==> src/rtl/stream_wrr_arbiter.sv <==
// Packet-level weighted round-robin / fixed-priority arbiter for one crossbar slave port.
// Latency: grant registered one cycle after request; zero-bubble hand-over at packet end.
// Backpressure: grant is held across stalled beats (beat_i low) until a beat with last completes.
module stream_wrr_arbiter #(
   parameter int S_DATA_COUNT = 4,
   parameter int WEIGHT_WIDTH = 4,
   parameter int ARB_MODE     = 0,
   localparam int T_ID_WIDTH  = $clog2(S_DATA_COUNT)
) (
   input  logic                                 clk_i,
   input  logic                                 rst_i,
   input  logic [S_DATA_COUNT-1:0]              req_i,
   input  logic [S_DATA_COUNT*WEIGHT_WIDTH-1:0] weight_i,
   input  logic                                 beat_i,
   input  logic                                 last_i,
   output logic [S_DATA_COUNT-1:0]              grant_o,
   output logic [T_ID_WIDTH-1:0]                id_o,
   output logic                                 valid_o
);

   typedef enum logic {IDLE, BUSY} state_t;

   state_t                  state_q, state_d;
   logic [T_ID_WIDTH-1:0]   ptr_q, ptr_d;
   logic [T_ID_WIDTH-1:0]   id_q, id_d;
   logic [WEIGHT_WIDTH-1:0] credit_q, credit_d;
   logic [WEIGHT_WIDTH-1:0] credit_dec;
   logic [T_ID_WIDTH-1:0]   ptr_rot;

   // First requester at or above 'start', wrapping; the index just below start is checked last.
   function automatic logic [T_ID_WIDTH-1:0] pick(input logic [S_DATA_COUNT-1:0] req,
                                                  input logic [T_ID_WIDTH-1:0]   start);
      logic [T_ID_WIDTH-1:0] res;
      logic                  found;
      int                    idx;
      res   = '0;
      found = 1'b0;
      for (int i = 0; i < S_DATA_COUNT; i++) begin
         idx = int'(start) + i;
         if (idx >= S_DATA_COUNT) idx = idx - S_DATA_COUNT;
         if (!found && req[idx]) begin
            res   = T_ID_WIDTH'(idx);
            found = 1'b1;
         end
      end
      return res;
   endfunction

   // Packets-per-turn for a new winner; a zero weight still grants one packet.
   function automatic logic [WEIGHT_WIDTH-1:0] load_credit(
         input logic [S_DATA_COUNT*WEIGHT_WIDTH-1:0] weights,
         input logic [T_ID_WIDTH-1:0]                who);
      logic [WEIGHT_WIDTH-1:0] w;
      w = weights[int'(who)*WEIGHT_WIDTH +: WEIGHT_WIDTH];
      if (ARB_MODE == 1 || w == '0) return WEIGHT_WIDTH'(1);
      return w;
   endfunction

   // Pointer position after the current owner gives up its turn.
   always_comb begin
      credit_dec = credit_q - WEIGHT_WIDTH'(1);
      ptr_rot    = '0;
      if (ARB_MODE != 1) begin
         ptr_rot = (id_q == T_ID_WIDTH'(S_DATA_COUNT - 1)) ? '0 : id_q + T_ID_WIDTH'(1);
      end
   end

   // Next-state logic: grant on request in IDLE, hold or hand over at packet end in BUSY.
   always_comb begin
      state_d  = state_q;
      ptr_d    = ptr_q;
      id_d     = id_q;
      credit_d = credit_q;
      unique case (state_q)
         IDLE: begin
            if (req_i != '0) begin
               id_d     = pick(req_i, (ARB_MODE == 1) ? '0 : ptr_q);
               credit_d = load_credit(weight_i, id_d);
               state_d  = BUSY;
            end
         end
         BUSY: begin
            if (beat_i && last_i) begin
               if (credit_dec != '0 && req_i[id_q]) begin
                  credit_d = credit_dec;
               end else begin
                  ptr_d = ptr_rot;
                  if (req_i != '0) begin
                     id_d     = pick(req_i, ptr_rot);
                     credit_d = load_credit(weight_i, id_d);
                  end else begin
                     id_d     = '0;
                     credit_d = credit_dec;
                     state_d  = IDLE;
                  end
               end
            end
         end
         default: state_d = IDLE;
      endcase
   end

   // State registers with synchronous reset; a reset mid-packet records no completion.
   always_ff @(posedge clk_i) begin
      if (rst_i) begin
         state_q  <= IDLE;
         ptr_q    <= '0;
         id_q     <= '0;
         credit_q <= '0;
      end else begin
         state_q  <= state_d;
         ptr_q    <= ptr_d;
         id_q     <= id_d;
         credit_q <= credit_d;
      end
   end

   // Outputs decode directly from registered state; id_q is kept at 0 while idle.
   always_comb begin
      grant_o = '0;
      valid_o = (state_q == BUSY);
      id_o    = id_q;
      if (state_q == BUSY) grant_o[id_q] = 1'b1;
   end

endmodule

==> config.mk <==
export PLATFORM = ihp-sg13g2
export DESIGN_NAME = stream_wrr_arbiter
export DESIGN_NICKNAME = d
export VERILOG_FILES = /design/src/rtl/stream_wrr_arbiter.sv
export SDC_FILE = /design/constraint.sdc
export NUM_CORES = 1
export LEC_CHECK = 0
export ABC_AREA = 1
export BUFFER_PORTS_ARGS = -buffer_cell sg13g2_buf_2
export CAP_MARGIN = 20
export CORE_MARGIN = 20
export CORE_UTILIZATION = 50
export CTS_BUF_LIST = sg13g2_buf_16
export DETAILED_ROUTE_END_ITERATION = 16
export PLACE_DENSITY = 0.8
export SLEW_MARGIN = 20
export SYNTH_ARGS = -nofsm -noshare
export SYNTH_HDL_FRONTEND = slang
export SYNTH_SLANG_ARGS = --single-unit
==> constraint.sdc <==
create_clock -name clk_i -period 1.5 [get_ports clk_i]
set_input_delay 0.375 -clock clk_i [delete_from_list [all_inputs] [get_ports clk_i]]
set_output_delay 0.375 -clock clk_i [all_outputs]
set_load 0.05 [all_outputs]
After elaboration in Yosys (flattened, before gate mapping)
Cells that the tools add are included.

Flip-flop bits (word level): 9. Bits of input ports: 24. Output and inout port bits: 7. Word-level logic and storage cells: 194.

Add/subtract/negate cells: 16. Order comparisons: 18. Eq/ne operators: 4. Shift-type cells: 2. Multiplexer cells: 126. Bitwise logic cells: 2. Reduce and logical (&&, ||, !) cells: 22.

Operators with widths (count): 2-to-1 mux 32 bit (32); < comparator 32 x 4 -> 1 bit (second input constant) (8); 2-to-1 mux 1 bit (53); 2-to-1 mux 2 bit (19); 2-to-1 mux 4 bit (9); indexed part select 16 x 5 -> 4 bit (2); subtractor 3 x 3 -> 4 bit (second input constant) (6); binary-select mux 1 bit (select 2 bit) (9); >= comparator 3 bit (second input constant) (6); adder 2 x 2 -> 3 bit (second input constant) (4); logical AND 1 bit (9); zero test 4 bit (2); case mux 4 bit (2 select lines) (1); nonzero test 4 bit (2); subtractor 2 x 3 -> 4 bit (second input constant) (2); adder 2 x 1 -> 3 bit (second input constant) (2); >= comparator 2 x 3 -> 1 bit (second input constant) (2); zero test 1 bit (6); AND reduction 3 bit (2); inequality test 2 bit (second input constant) (2); case mux 2 bit (2 select lines) (1); subtractor 4 x 1 -> 4 bit (second input constant) (1); < comparator 2 x 3 -> 1 bit (second input constant) (1); adder 2 x 1 -> 2 bit (second input constant) (1); other kinds (7) (8).

Depth between registers and ports, before layout
Gate-level depths: netlist of run 1.

Depth after elaboration: 49. Depth in mapped cells: 19. Mapped depth without buffers: 19.

Least setup slack after synthesis of run 1
OpenSTA, ideal clock, no wires.

Kind: reg-to-reg. From: reg id_q[0], in the netlist id_o[0]. To: reg credit_q[0]. Library setup time: 118 ps. Data arrival time: 1502 ps. Data required time: 1382 ps. Setup slack: -120 ps. Cell stages (with the launch flop): 20. Buffers on the path: 0. Clock period less this slack: 1620 ps. Cell sequence: dfrbpq_1 inv_2 nand2_1 nand2_1 nand2_1 nand2_1 nor2_2 nand2_1 nand2_2 nand2_2 inv_2 nand2b_1 nand3_1 o21ai_1 nor2_2 nand2_1 nand2_1 nand2_1 nor2b_1 nor2b_1.

Longest elaborated chain between the ends: 49. Elaborated cells between the ends (all ways): 90. Those cells by class: add/sub: 8; order compare: 4; eq/ne: 1; shift: 1; mux: 68; reduce/logical: 8.

Ends and longest elaborated chain: from (decl) (RTL line 25) `logic [T_ID_WIDTH-1:0] id_q, id_d;`; from (signal assigned) (RTL line 113) `id_q <= id_d;`; adder 2 x 1 -> 2 bit or equality test 2 bit (tied branches) (RTL line 64) `ptr_rot = (id_q == T_ID_WIDTH'(S_DATA_COUNT - 1)) ? '0 : id_q + T_ID_WIDTH'(1);`; 2-to-1 mux 2 bit (RTL line 64); subtractor 2 x 3 -> 4 bit or >= comparator 2 x 3 -> 1 bit (tied branches) (RTL line 40) `if (idx >= S_DATA_COUNT) idx = idx - S_DATA_COUNT;`; 2-to-1 mux 32 bit (RTL line 40); 2-to-1 mux 32 bit (RTL line 88) `if (req_i != '0) begin`; 2-to-1 mux 32 bit (RTL line 84) `if (credit_dec != '0 && req_i[id_q]) begin`; 2-to-1 mux 32 bit (RTL line 83) `if (beat_i && last_i) begin`; 2-to-1 mux 32 bit (RTL line 74) `unique case (state_q)`; [33 not listed]; 2-to-1 mux 1 bit (RTL line 84); 2-to-1 mux 1 bit (RTL line 83); 2-to-1 mux 1 bit (RTL line 74); 2-to-1 mux 4 bit (RTL line 56) `return w;`; 2-to-1 mux 4 bit (RTL line 88); 2-to-1 mux 4 bit (*) (RTL line 84); 2-to-1 mux 4 bit (*) (RTL line 83); case mux 4 bit (2 select lines) (*) (RTL line 74); to (signal assigned) (RTL line 114) `credit_q <= credit_d;`; to (decl) (RTL line 26) `logic [WEIGHT_WIDTH-1:0] credit_q, credit_d;`.

Mark *: on every way between the ends. The rest lies on a longest branch, timed or not. The select of a mux whose other input is x is not followed. A chain may end at the register's enable or synchronous reset.

Worst setup path after layout of run 1
Same ends and word-level chain as after synthesis.

==> results of run 1 <==
==> repair_timing <==
action                     CTS  global route
pin swaps                   19            22
setup endpoints to repair    4             6
resized for setup           32            22
setup buffers                5             6
==> worst reg2reg max path, stage by stage (launching register included) <==
cell and delay, ns:
dfrbpq_2 0.25, inv_4 0.08, nand2_1 0.06, nand2_1 0.09, nand2_2 0.06, nand2_2 0.07
nor2_2 0.10, nand2_2 0.08, nand2_2 0.06, nand2_2 0.09, buf_8 0.10, nand2_1 0.04
nand3_1 0.11, nand2_2 0.06, nand3_1 0.11, nand2_2 0.06, nand2_2 0.05, nand2_2 0.05
nor2b_2 0.04, nor2b_1 0.05
==> power by group <==
part | internal, mW | switching, mW | total [mW]
clock network | 0.293 | 0.0829 | 0.376
logic | 0.365 | 0.488 | 0.852
registers | 0.361 | 0.0285 | 0.390
==> sequential cells by signal (all words and copies together) (netlist names) <==
register / cells
valid_o: 1
ptr_q: 2
credit_q: 4
id_o: 2
==> worst max-delay path by stage <==
stage,startpoint,endpoint,slack [ns],depth (start not counted)
after CTS,req_i[0],credit_q[0],-0.06,19
after detailed placement,req_i[1],credit_q[0],-0.22,20
after floorplan,valid_o,grant_o[0],-0.004,3
final,id_o[0],credit_q[0],-0.22,19
after global placement,req_i[1],credit_q[2],-0.18,18
after global routing,id_o[0],credit_q[0],-0.31,19
==> cells in the mapped netlist <==
| library cell | number | area [sq um] |
|---|---|---|
| a21o_1 | 1 | 12.7 |
| a21oi_1 | 18 | 163 |
| buf_1 | 1 | 7.26 |
| buf_8 | 4 | 94.3 |
| dfrbpq_1 | 9 | 441 |
| inv_1 | 22 | 120 |
| inv_2 | 3 | 21.8 |
| inv_4 | 1 | 10.9 |
| nand2_1 | 74 | 537 |
| nand2_2 | 10 | 109 |
| nand2b_1 | 5 | 45.4 |
| nand3_1 | 33 | 299 |
| nor2_1 | 24 | 174 |
| nor2_2 | 6 | 65.3 |
| nor2b_1 | 4 | 36.3 |
| nor3_1 | 6 | 54.4 |
| nor4_1 | 1 | 10.9 |
| o21ai_1 | 20 | 181 |
| tiehi | 1 | 7.26 |
| xnor2_1 | 5 | 72.6 |
| xor2_1 | 1 | 14.5 |
==> per-stage QoR <==
stage	hold WS [ns]	cells	setup WS [ns]	setup TNS (ns)	area, sq um
after global routing	0.398	350	-0.314	-1.15	3630
after CTS	0.368	345	-0.0592	-0.165	3470
after global placement	0.344	336	-0.177	-0.636	3160
after floorplan	0.317	257	-0.00376	-0.0173	2550
after detailed placement	0.349	336	-0.220	-0.798	3160
final	0.394	350	-0.216	-0.714	3630
==> per-layer routing <==
layer | wire length, um | track usage, % | vias to the layer above
Metal1 | - | - | 999
Metal2 | 3690 | 19.6 | 906
Metal3 | 3030 | 10.9 | 128
Metal4 | 811 | 0 | 0
Metal5 | 0 | 0 | -
==> cell families (layout without fill, tap and decap cells) <==
family                    Yosys count  after routing  share of synthesized area, %
and+or+nand+nor                   163            163                          53.7
DFF                                 9              9                          17.8
buffers and inverters              31            124                          10.2
xor gates and xnor gates            6              6                          3.51
AOI/OAI and AO/OA                  39             39                          14.4
other                               1              9                         0.293
==> layout make-up <==
class	instances	area, sq um	share of cell area [%]
multi-input cells	208	1920	52.8
repair buffers	94	891	24.5
flip-flops and latches	9	446	12.3
inverters	26	171	4.70
clock buffers	3	136	3.75
tie cells	9	65.3	1.80
clock inverters	1	5.44	0.150
==> impl_metrics.toml, run 1 <==
[setup_path]
path_class = "flip-flop to flip-flop"
crit_path_frequent_cell = "nand2_2"
r2r-start = "id_o[0]"
crit_path_top_delay_cell = "dfrbpq_2"
worstPathMaxFanout = 7
worst-endpoint-arrival_ns = 1.71
cp_slowest_stage_delay_ns = 0.25
path_cells = "inv_4 -> nand2_1 -> nand2_1 -> nand2_2 -> nand2_2 -> nor2_2 -> nand2_2 -> nand2_2 -> nand2_2 -> buf_8 -> nand2_1 -> nand3_1 -> nand2_2 -> nand3_1 -> nand2_2 -> nand2_2 -> nand2_2 -> nor2b_2 -> nor2b_1"
critPathRequiredTime_ns = 1.50
rrSetupSlack_ns = -0.22
end_kind = "flip-flop"
worstSetupStartpointType = "flip-flop"
worst_path_dominant_cell_family = "simple AND/OR/NAND/NOR gates"
reg2reg_to = "credit_q[0]"
r2r_cells = 19
cp_num_buf_inv = 2

[floorplanning]
taps = 0
std_cell_rows = 17
die_h_um = 110
coreArea_sq_mm = 0.00450
io-pin-count = 31
die_x_um = 110
die-area_sq_mm = 0.0122
start_util_pct = 55.0

[clock_tree]
cts.sink_count = 9
clkTransAtPathRegs_ns = 0.02
cts_hold_buf = 0
cts_tree = "built"
clock_latency_ns = 0.12
cts_made_buffers = 3
root_buffer = "buf_16"
cts_buffer_depth = 2
cts_max_level = 1

[power_and_ir_drop]
total_power_mw = 1.62
peakVddDrop_uv = 11300
power_density_mw_per_mm2 = 445
p_leak_nw = 86.1

[timing]
tightest_slew_ns = 0.185
max_freq_ghz = 0.583
drv_fanout = 0
max_slew_margin_pct = 92.6
timing.final.ws_setup_ns = -0.216
setup_viol = 4
finalCritPeriodShare_pct = 114
rsz0062_at_grt = "yes"
finClkSkew_ns = 0.00123
drv_slew = 0
hold_violations = 0
min_period_ns = 1.72

[cells_and_area]
fillers = 191
layout.nets = 375
layout_common_cells = "nand2_1 (54), buf_1 (50), nand3_1 (33), buf_2 (32), nand2_2 (30)"
antenna_cells = 0
utilization_pct = 80.7
drive_above_1_share_pct = 31.4
final_common_cell = "nand2_1"
area_delta_synth_final_pct = 46.6

[route]
vias = 2033
antenna_left = 0
vias_per_cell = 5.81
drt_iter0_markers = 170
firstDrtPassIters = 4
drcViolationCount = 0
avgRoutedWirePerCell_um = 21.5
totalWireLength_mm = 7.53

[worst_hold_path]
hp-start = "rst_i"
hold_end = "valid_o"
hp-class = "input port to flip-flop"
hold_path_depth = 2

[place]
dp_hpwl_mm = 4.86
place.port_buffers = 30
place_congestion = 0.511

[outcome]
outcome = "finished with violations"
violations = "negative setup slack"

[synth]
seq_area_frac_synth_pct = 17.8
yosysUniqueCellTypes = 21
syn_avg_cell_area_sq_um = 9.95
syn_inst = 249
yosys_warnings = 1
ys_ff_latch = 9
syn_area_sq_mm = 0.00248

[global_route]
overflow = 0
antenna_found_initial = 0
grt_start_max_net_pins = 9
grt_use_total_pct = 7.33
grt_pass1_vias = 1857
grt_pass1_wl_mm = 10.5

[job]
max_cap_violations = 0
Note: power is estimated with default switching activity, not from simulation.
==> run 2, diff against run 1 <==
Settings changed: CORE_ASPECT_RATIO from default to 0.8.
==> run 2 against run 1 <==
Compared with the run above:
- the flow still finishes with violations (negative setup slack)
- count of clock-buffer cells in the layout did not move
- hold slack got worse by 0.0077 ns
- utilization rose by 2.4 points
- power rose by 4.5%
- clock skew barely moved
- first-iteration DRC count rose by 39%
- non-clock buffer count rose by 4
- sequential power barely moved
- final area rose by 1.5%
- fmax fell by 0.10%
- critical path depth did not move
- cell count rose by 1.1%
- critical path type unchanged
- largest cell class unchanged
==> impl_metrics.toml, run 2 (same netlist as run 1, synthesis figures left out) <==
[outcome]
outcome = "finished with violations"
violations = "negative setup slack"

[route]
avgRoutedWirePerCell_um = 22.9
totalWireLength_mm = 8.10
antenna_left = 0
firstDrtPassIters = 4
vias_per_cell = 5.91
vias = 2092
drt_iter0_markers = 237
drcViolationCount = 0

[floorplanning]
io-pin-count = 31
start_util_pct = 55.9
std_cell_rows = 15
die_h_um = 103
die_x_um = 119
die-area_sq_mm = 0.0122
coreArea_sq_mm = 0.00444
taps = 0

[timing]
finalHoldWorstSlack_ns = 0.387
setup_viol = 6
drv_slew = 0
timing.final.ws_setup_ns = -0.218
max_slew_margin_pct = 92.3
finalCritPeriodShare_pct = 115
finClkSkew_ns = 0.00159
setup_tns_ns = -0.930
hold_violations = 0
rsz0062_at_grt = "yes"
min_period_ns = 1.72
drv_fanout = 0
tightest_slew_ns = 0.192
max_freq_ghz = 0.582

[cells_and_area]
antenna_cells = 0
fin_cells = 354
utilization_pct = 83.1
layout.nets = 379
multi_input_area_sq_mm = 0.00192
regMostFlops = "credit_q"
final_common_cell = "buf_1"
largest_reg_flops = 4
ff_latch_area_sq_um = 446
area_delta_synth_final_pct = 48.8
fillers = 165
drive_above_1_share_pct = 32.2
layout_common_cells = "buf_1 (54), nand2_1 (47), nand2_2 (37), buf_2 (34), nand3_1 (33)"
finalInstanceArea_sq_mm = 0.00369

[global_route]
grt_start_max_net_pins = 9
grt_pass1_vias = 2001
overflow = 0
antenna_found_initial = 0
grt_use_total_pct = 8.62
grt_pass1_wl_mm = 12.1

[place]
dp_hpwl_mm = 4.98
postPlaceCellArea_sq_mm = 0.00316
placed_cells = 338
post-place-ws_ns = -0.338
place.port_buffers = 30
place_congestion = 0.510

[clock_tree]
cts_hold_buf = 0
root_buffer = "buf_16"
cts_tree = "built"
cts_made_buffers = 3
clock_latency_ns = 0.12
cts_max_level = 1
clkTransAtPathRegs_ns = 0.02
cts_buffer_depth = 2
cts.sink_count = 9

[job]
max_cap_violations = 0

[power_and_ir_drop]
peakVddDrop_uv = 4220
power_density_mw_per_mm2 = 459
p_leak_nw = 83.3
total_power_mw = 1.69

[setup_path]
worstSetupStartpointType = "flip-flop"
worstPathMaxFanout = 6
cp_slowest_stage_delay_ns = 0.23
worst-endpoint-arrival_ns = 1.72
path_cells = "buf_8 -> nand2_2 -> inv_2 -> nor2_2 -> nand2_2 -> nor2_2 -> nand2_1 -> nand2_2 -> nand2_2 -> buf_8 -> nand2_1 -> nand3_1 -> nand2_2 -> nand3_1 -> nand2_1 -> nand2_1 -> nand2_1 -> nor2b_1 -> nor2b_1"
cp_num_buf_inv = 3
rrSetupSlack_ns = -0.22
end_kind = "flip-flop"
path_class = "flip-flop to flip-flop"
crit_path_top_delay_cell = "dfrbpq_2"
worst_path_dominant_cell_family = "simple AND/OR/NAND/NOR gates"
critPathRequiredTime_ns = 1.50

[worst_hold_path]
hp-class = "flip-flop to flip-flop"
==> run 2: cell types whose count changed in the layout (fill, tap and decap cells not counted), moves of 2 or more <==
cell     before  now
buf_1        50   54
buf_2        32   34
buf_4         5    3
nand2_1      54   47
nand2_2      30   37
==> run 2: power by group <==
group	total [mW]	switching [mW]	internal [mW]
Combinational	0.920	0.541	0.379
Sequential	0.389	0.0280	0.361
Clock	0.382	0.0891	0.293
==> run 2: metal layers <==
metal   track usage, %  vias to the layer above  wire length [um]
Metal5               0                        -                 9
Metal4          0.0385                        2               699
Metal3            13.7                      125              3480
Metal2            21.7                      951              3910
Metal1               -                     1014                 -
==> run 2: tightest hold or removal path: stages, from the launching register on <==
cell and delay [ns]:
dfrbpq_1 0.21, o21ai_1 0.11, a21oi_1 0.03
==> run 2: final cells by class <==
cell class / count / share of cell area, %
repair buffers: 98 / 25.2
clock inverters: 1 / 0.148
inverters: 26 / 4.92
tie cells: 9 / 1.77
multi-input cells: 208 / 52.1
clock buffers: 3 / 3.69
flip-flops and latches: 9 / 12.1
==> run 2: repair_timing <==
action                                  4_1_cts  5_1_grt
gates resized for setup                      55        8
endpoints found under the hold margin         0        0
setup buffers                                11        3
endpoints found under the setup margin        5        6
pin swaps                                    34       13
==> run 2: final timing paths <==
| kind | start | end | cells after the start |
|---|---|---|---|
| worst max-delay path | id_o[0] | credit_q[0] | 19 |
| worst min-delay path | credit_q[2] | credit_q[2] | 2 |
| worst max register to register | id_o[0] | credit_q[0] | 19 |
| worst min register to register | credit_q[2] | credit_q[2] | 2 |
==> run 3, diff against run 2 <==
Settings changed: PLACE_DENSITY 0.8 to 0.77.
Clock period 1.5 ns to 2.23 ns, I/O delays scaled along.
==> run 3 against run 2 <==
Compared with the run above:
- the flow now finishes without violations
- cell count down 16%
- combinational power down 57%
- clock skew down 0.0011 ns
- highest routed layer is now Metal4
==> impl_metrics.toml, run 3 (same netlist as run 1, synthesis figures left out) <==
[timing]
rsz0062_at_grt = "no"
max_freq_ghz = 0.511
timing.final.ws_setup_ns = 0.272
drv_fanout = 0
hold_violations = 0
drv_slew = 0
tightest_slew_ns = 0.229
max_slew_margin_pct = 90.9
setup_viol = 0
setup_tns_ns = 0
finalHoldWorstSlack_ns = 0.348
finalCritPeriodShare_pct = 87.8
finClkSkew_ns = 0.000461
min_period_ns = 1.96

[cells_and_area]
layout_common_cells = "nand2_1 (74), nand3_1 (33), buf_2 (31), nor2_1 (24), inv_1 (23)"
area_delta_synth_final_pct = 17.9
fin_cells = 296
largest_reg_flops = 4
layout.nets = 321
final_common_cell = "nand2_1"
antenna_cells = 0
finalInstanceArea_sq_mm = 0.00292
regMostFlops = "credit_q"
drive_above_1_share_pct = 18.2

[floorplanning]
taps = 0
start_util_pct = 55.9
die_h_um = 103
die_x_um = 119
die-area_sq_mm = 0.0122
coreArea_sq_mm = 0.00444
std_cell_rows = 15
io-pin-count = 31

[worst_hold_path]
hold_end = "credit_q[2]"
hold_path_depth = 2
hp-start = "credit_q[2]"
hp-class = "flip-flop to flip-flop"

[clock_tree]
cts.sink_count = 9
cts_max_level = 1
cts_buffer_depth = 2
cts_made_buffers = 3
clkTransAtPathRegs_ns = 0.02
root_buffer = "buf_16"
cts_hold_buf = 0
clock_latency_ns = 0.12
postCtsSetupBuffers = 0
cts_tree = "built"
cts_resized = 0

[power_and_ir_drop]
power_density_mw_per_mm2 = 311
peakVddDrop_uv = 2220
p_leak_nw = 104

[global_route]
antenna_found_initial = 0
grt_use_total_pct = 6.54
overflow = 0
grt_pass1_vias = 1697
grt_start_max_net_pins = 9
grt_pass1_wl_mm = 9.28

[setup_path]
path_class = "input port to flip-flop"
worstSetupStartpointType = "input port"
crit_path_frequent_cell = "nand2_1"
reg2reg_to = "credit_q[0]"
end_kind = "flip-flop"
r2r-start = "id_o[0]"
cp_slowest_stage_delay_ns = 0.16
rrSetupSlack_ns = 0.30
worstPathMaxFanout = 8
crit_path_top_delay_cell = "buf_1"
worst-endpoint-arrival_ns = 1.97
path_cells = "buf_2 -> inv_1 -> o21ai_1 -> nand2_1 -> nand2_1 -> inv_1 -> o21ai_1 -> nand2_2 -> nand2_2 -> buf_1 -> nand2_1 -> o21ai_1 -> nor2_1 -> a21oi_1 -> nand2_1 -> nand2_1 -> nor2b_1 -> nor2b_1"
r2r_cells = 21
critPathRequiredTime_ns = 2.24

[place]
placed_cells = 292
place.port_buffers = 30
post-place-ws_ns = 0.150
dp_hpwl_mm = 4.47
place_congestion = 0.507
postPlaceCellArea_sq_mm = 0.00278

[route]
drt_iter0_markers = 59
totalWireLength_mm = 5.39
firstDrtPassIters = 4
antenna_left = 0
vias = 1668
avgRoutedWirePerCell_um = 18.2
drcViolationCount = 0
vias_per_cell = 5.64

[outcome]
outcome = "complete, no violations"

[job]
max_cap_violations = 0
-- run 3: changes by cell type in the layout (fill, tap and decap cells not counted), moves of 6 or more --
cell / change
inv_1: +6
buf_8: -6
nand2_2: -27
nand2_1: +27
nor2_2: -6
buf_1: -45
nor2_1: +6
-- run 3: where the power goes --
group,internal (mW),switching (mW)
logic,0.139,0.255
registers,0.241,0.0144
clock network,0.197,0.0609
-- run 3: per-stage QoR --
stage	utilization, %	power [mW]
global route	65.9	0.974
floorplan	-	0.561
detailed placement	62.7	0.643
finish	65.9	0.908
CTS	65.9	0.908
global placement	62.7	0.639
-- run 3: layer usage --
| layer | vias to the layer above | routed length (um) | global-route usage [%] |
|---|---|---|---|
| Metal5 | - | 0 | 0 |
| Metal3 | 19 | 2720 | 11.8 |
| Metal1 | 895 | - | - |
| Metal2 | 754 | 2560 | 14.6 |
| Metal4 | 0 | 106 | 0 |
-- run 3: final cells by class --
type | count | area (sq um)
flip-flops and latches | 9 | 441
multi-input cells | 208 | 1780
repair buffers | 40 | 347
clock buffers | 3 | 136
fillers | 277 | 1510
inverters | 26 | 152
clock inverters | 1 | 5.44
tie cells | 9 | 65.3
-- run 3: worst max-delay path by stage --
stage | from | endpoint | slack (ns) | cells after the start
6_report | req_i[2] | credit_q[0] | 0.27 | 18
3_5_place_dp | req_i[2] | credit_q[0] | 0.15 | 17
3_3_place_gp | req_i[2] | credit_q[0] | 0.17 | 17
2_1_floorplan | req_i[2] | credit_q[0] | 0.53 | 18
4_1_cts | req_i[2] | credit_q[0] | 0.28 | 17
5_1_grt | req_i[1] | credit_q[0] | 0.09 | 17
-- run 3: worst max-delay path: cells and delay by family --
kind            cells  cell delay (ns)
simple gates       10             0.73
buf+inv             4             0.35
compound gates      4             0.31
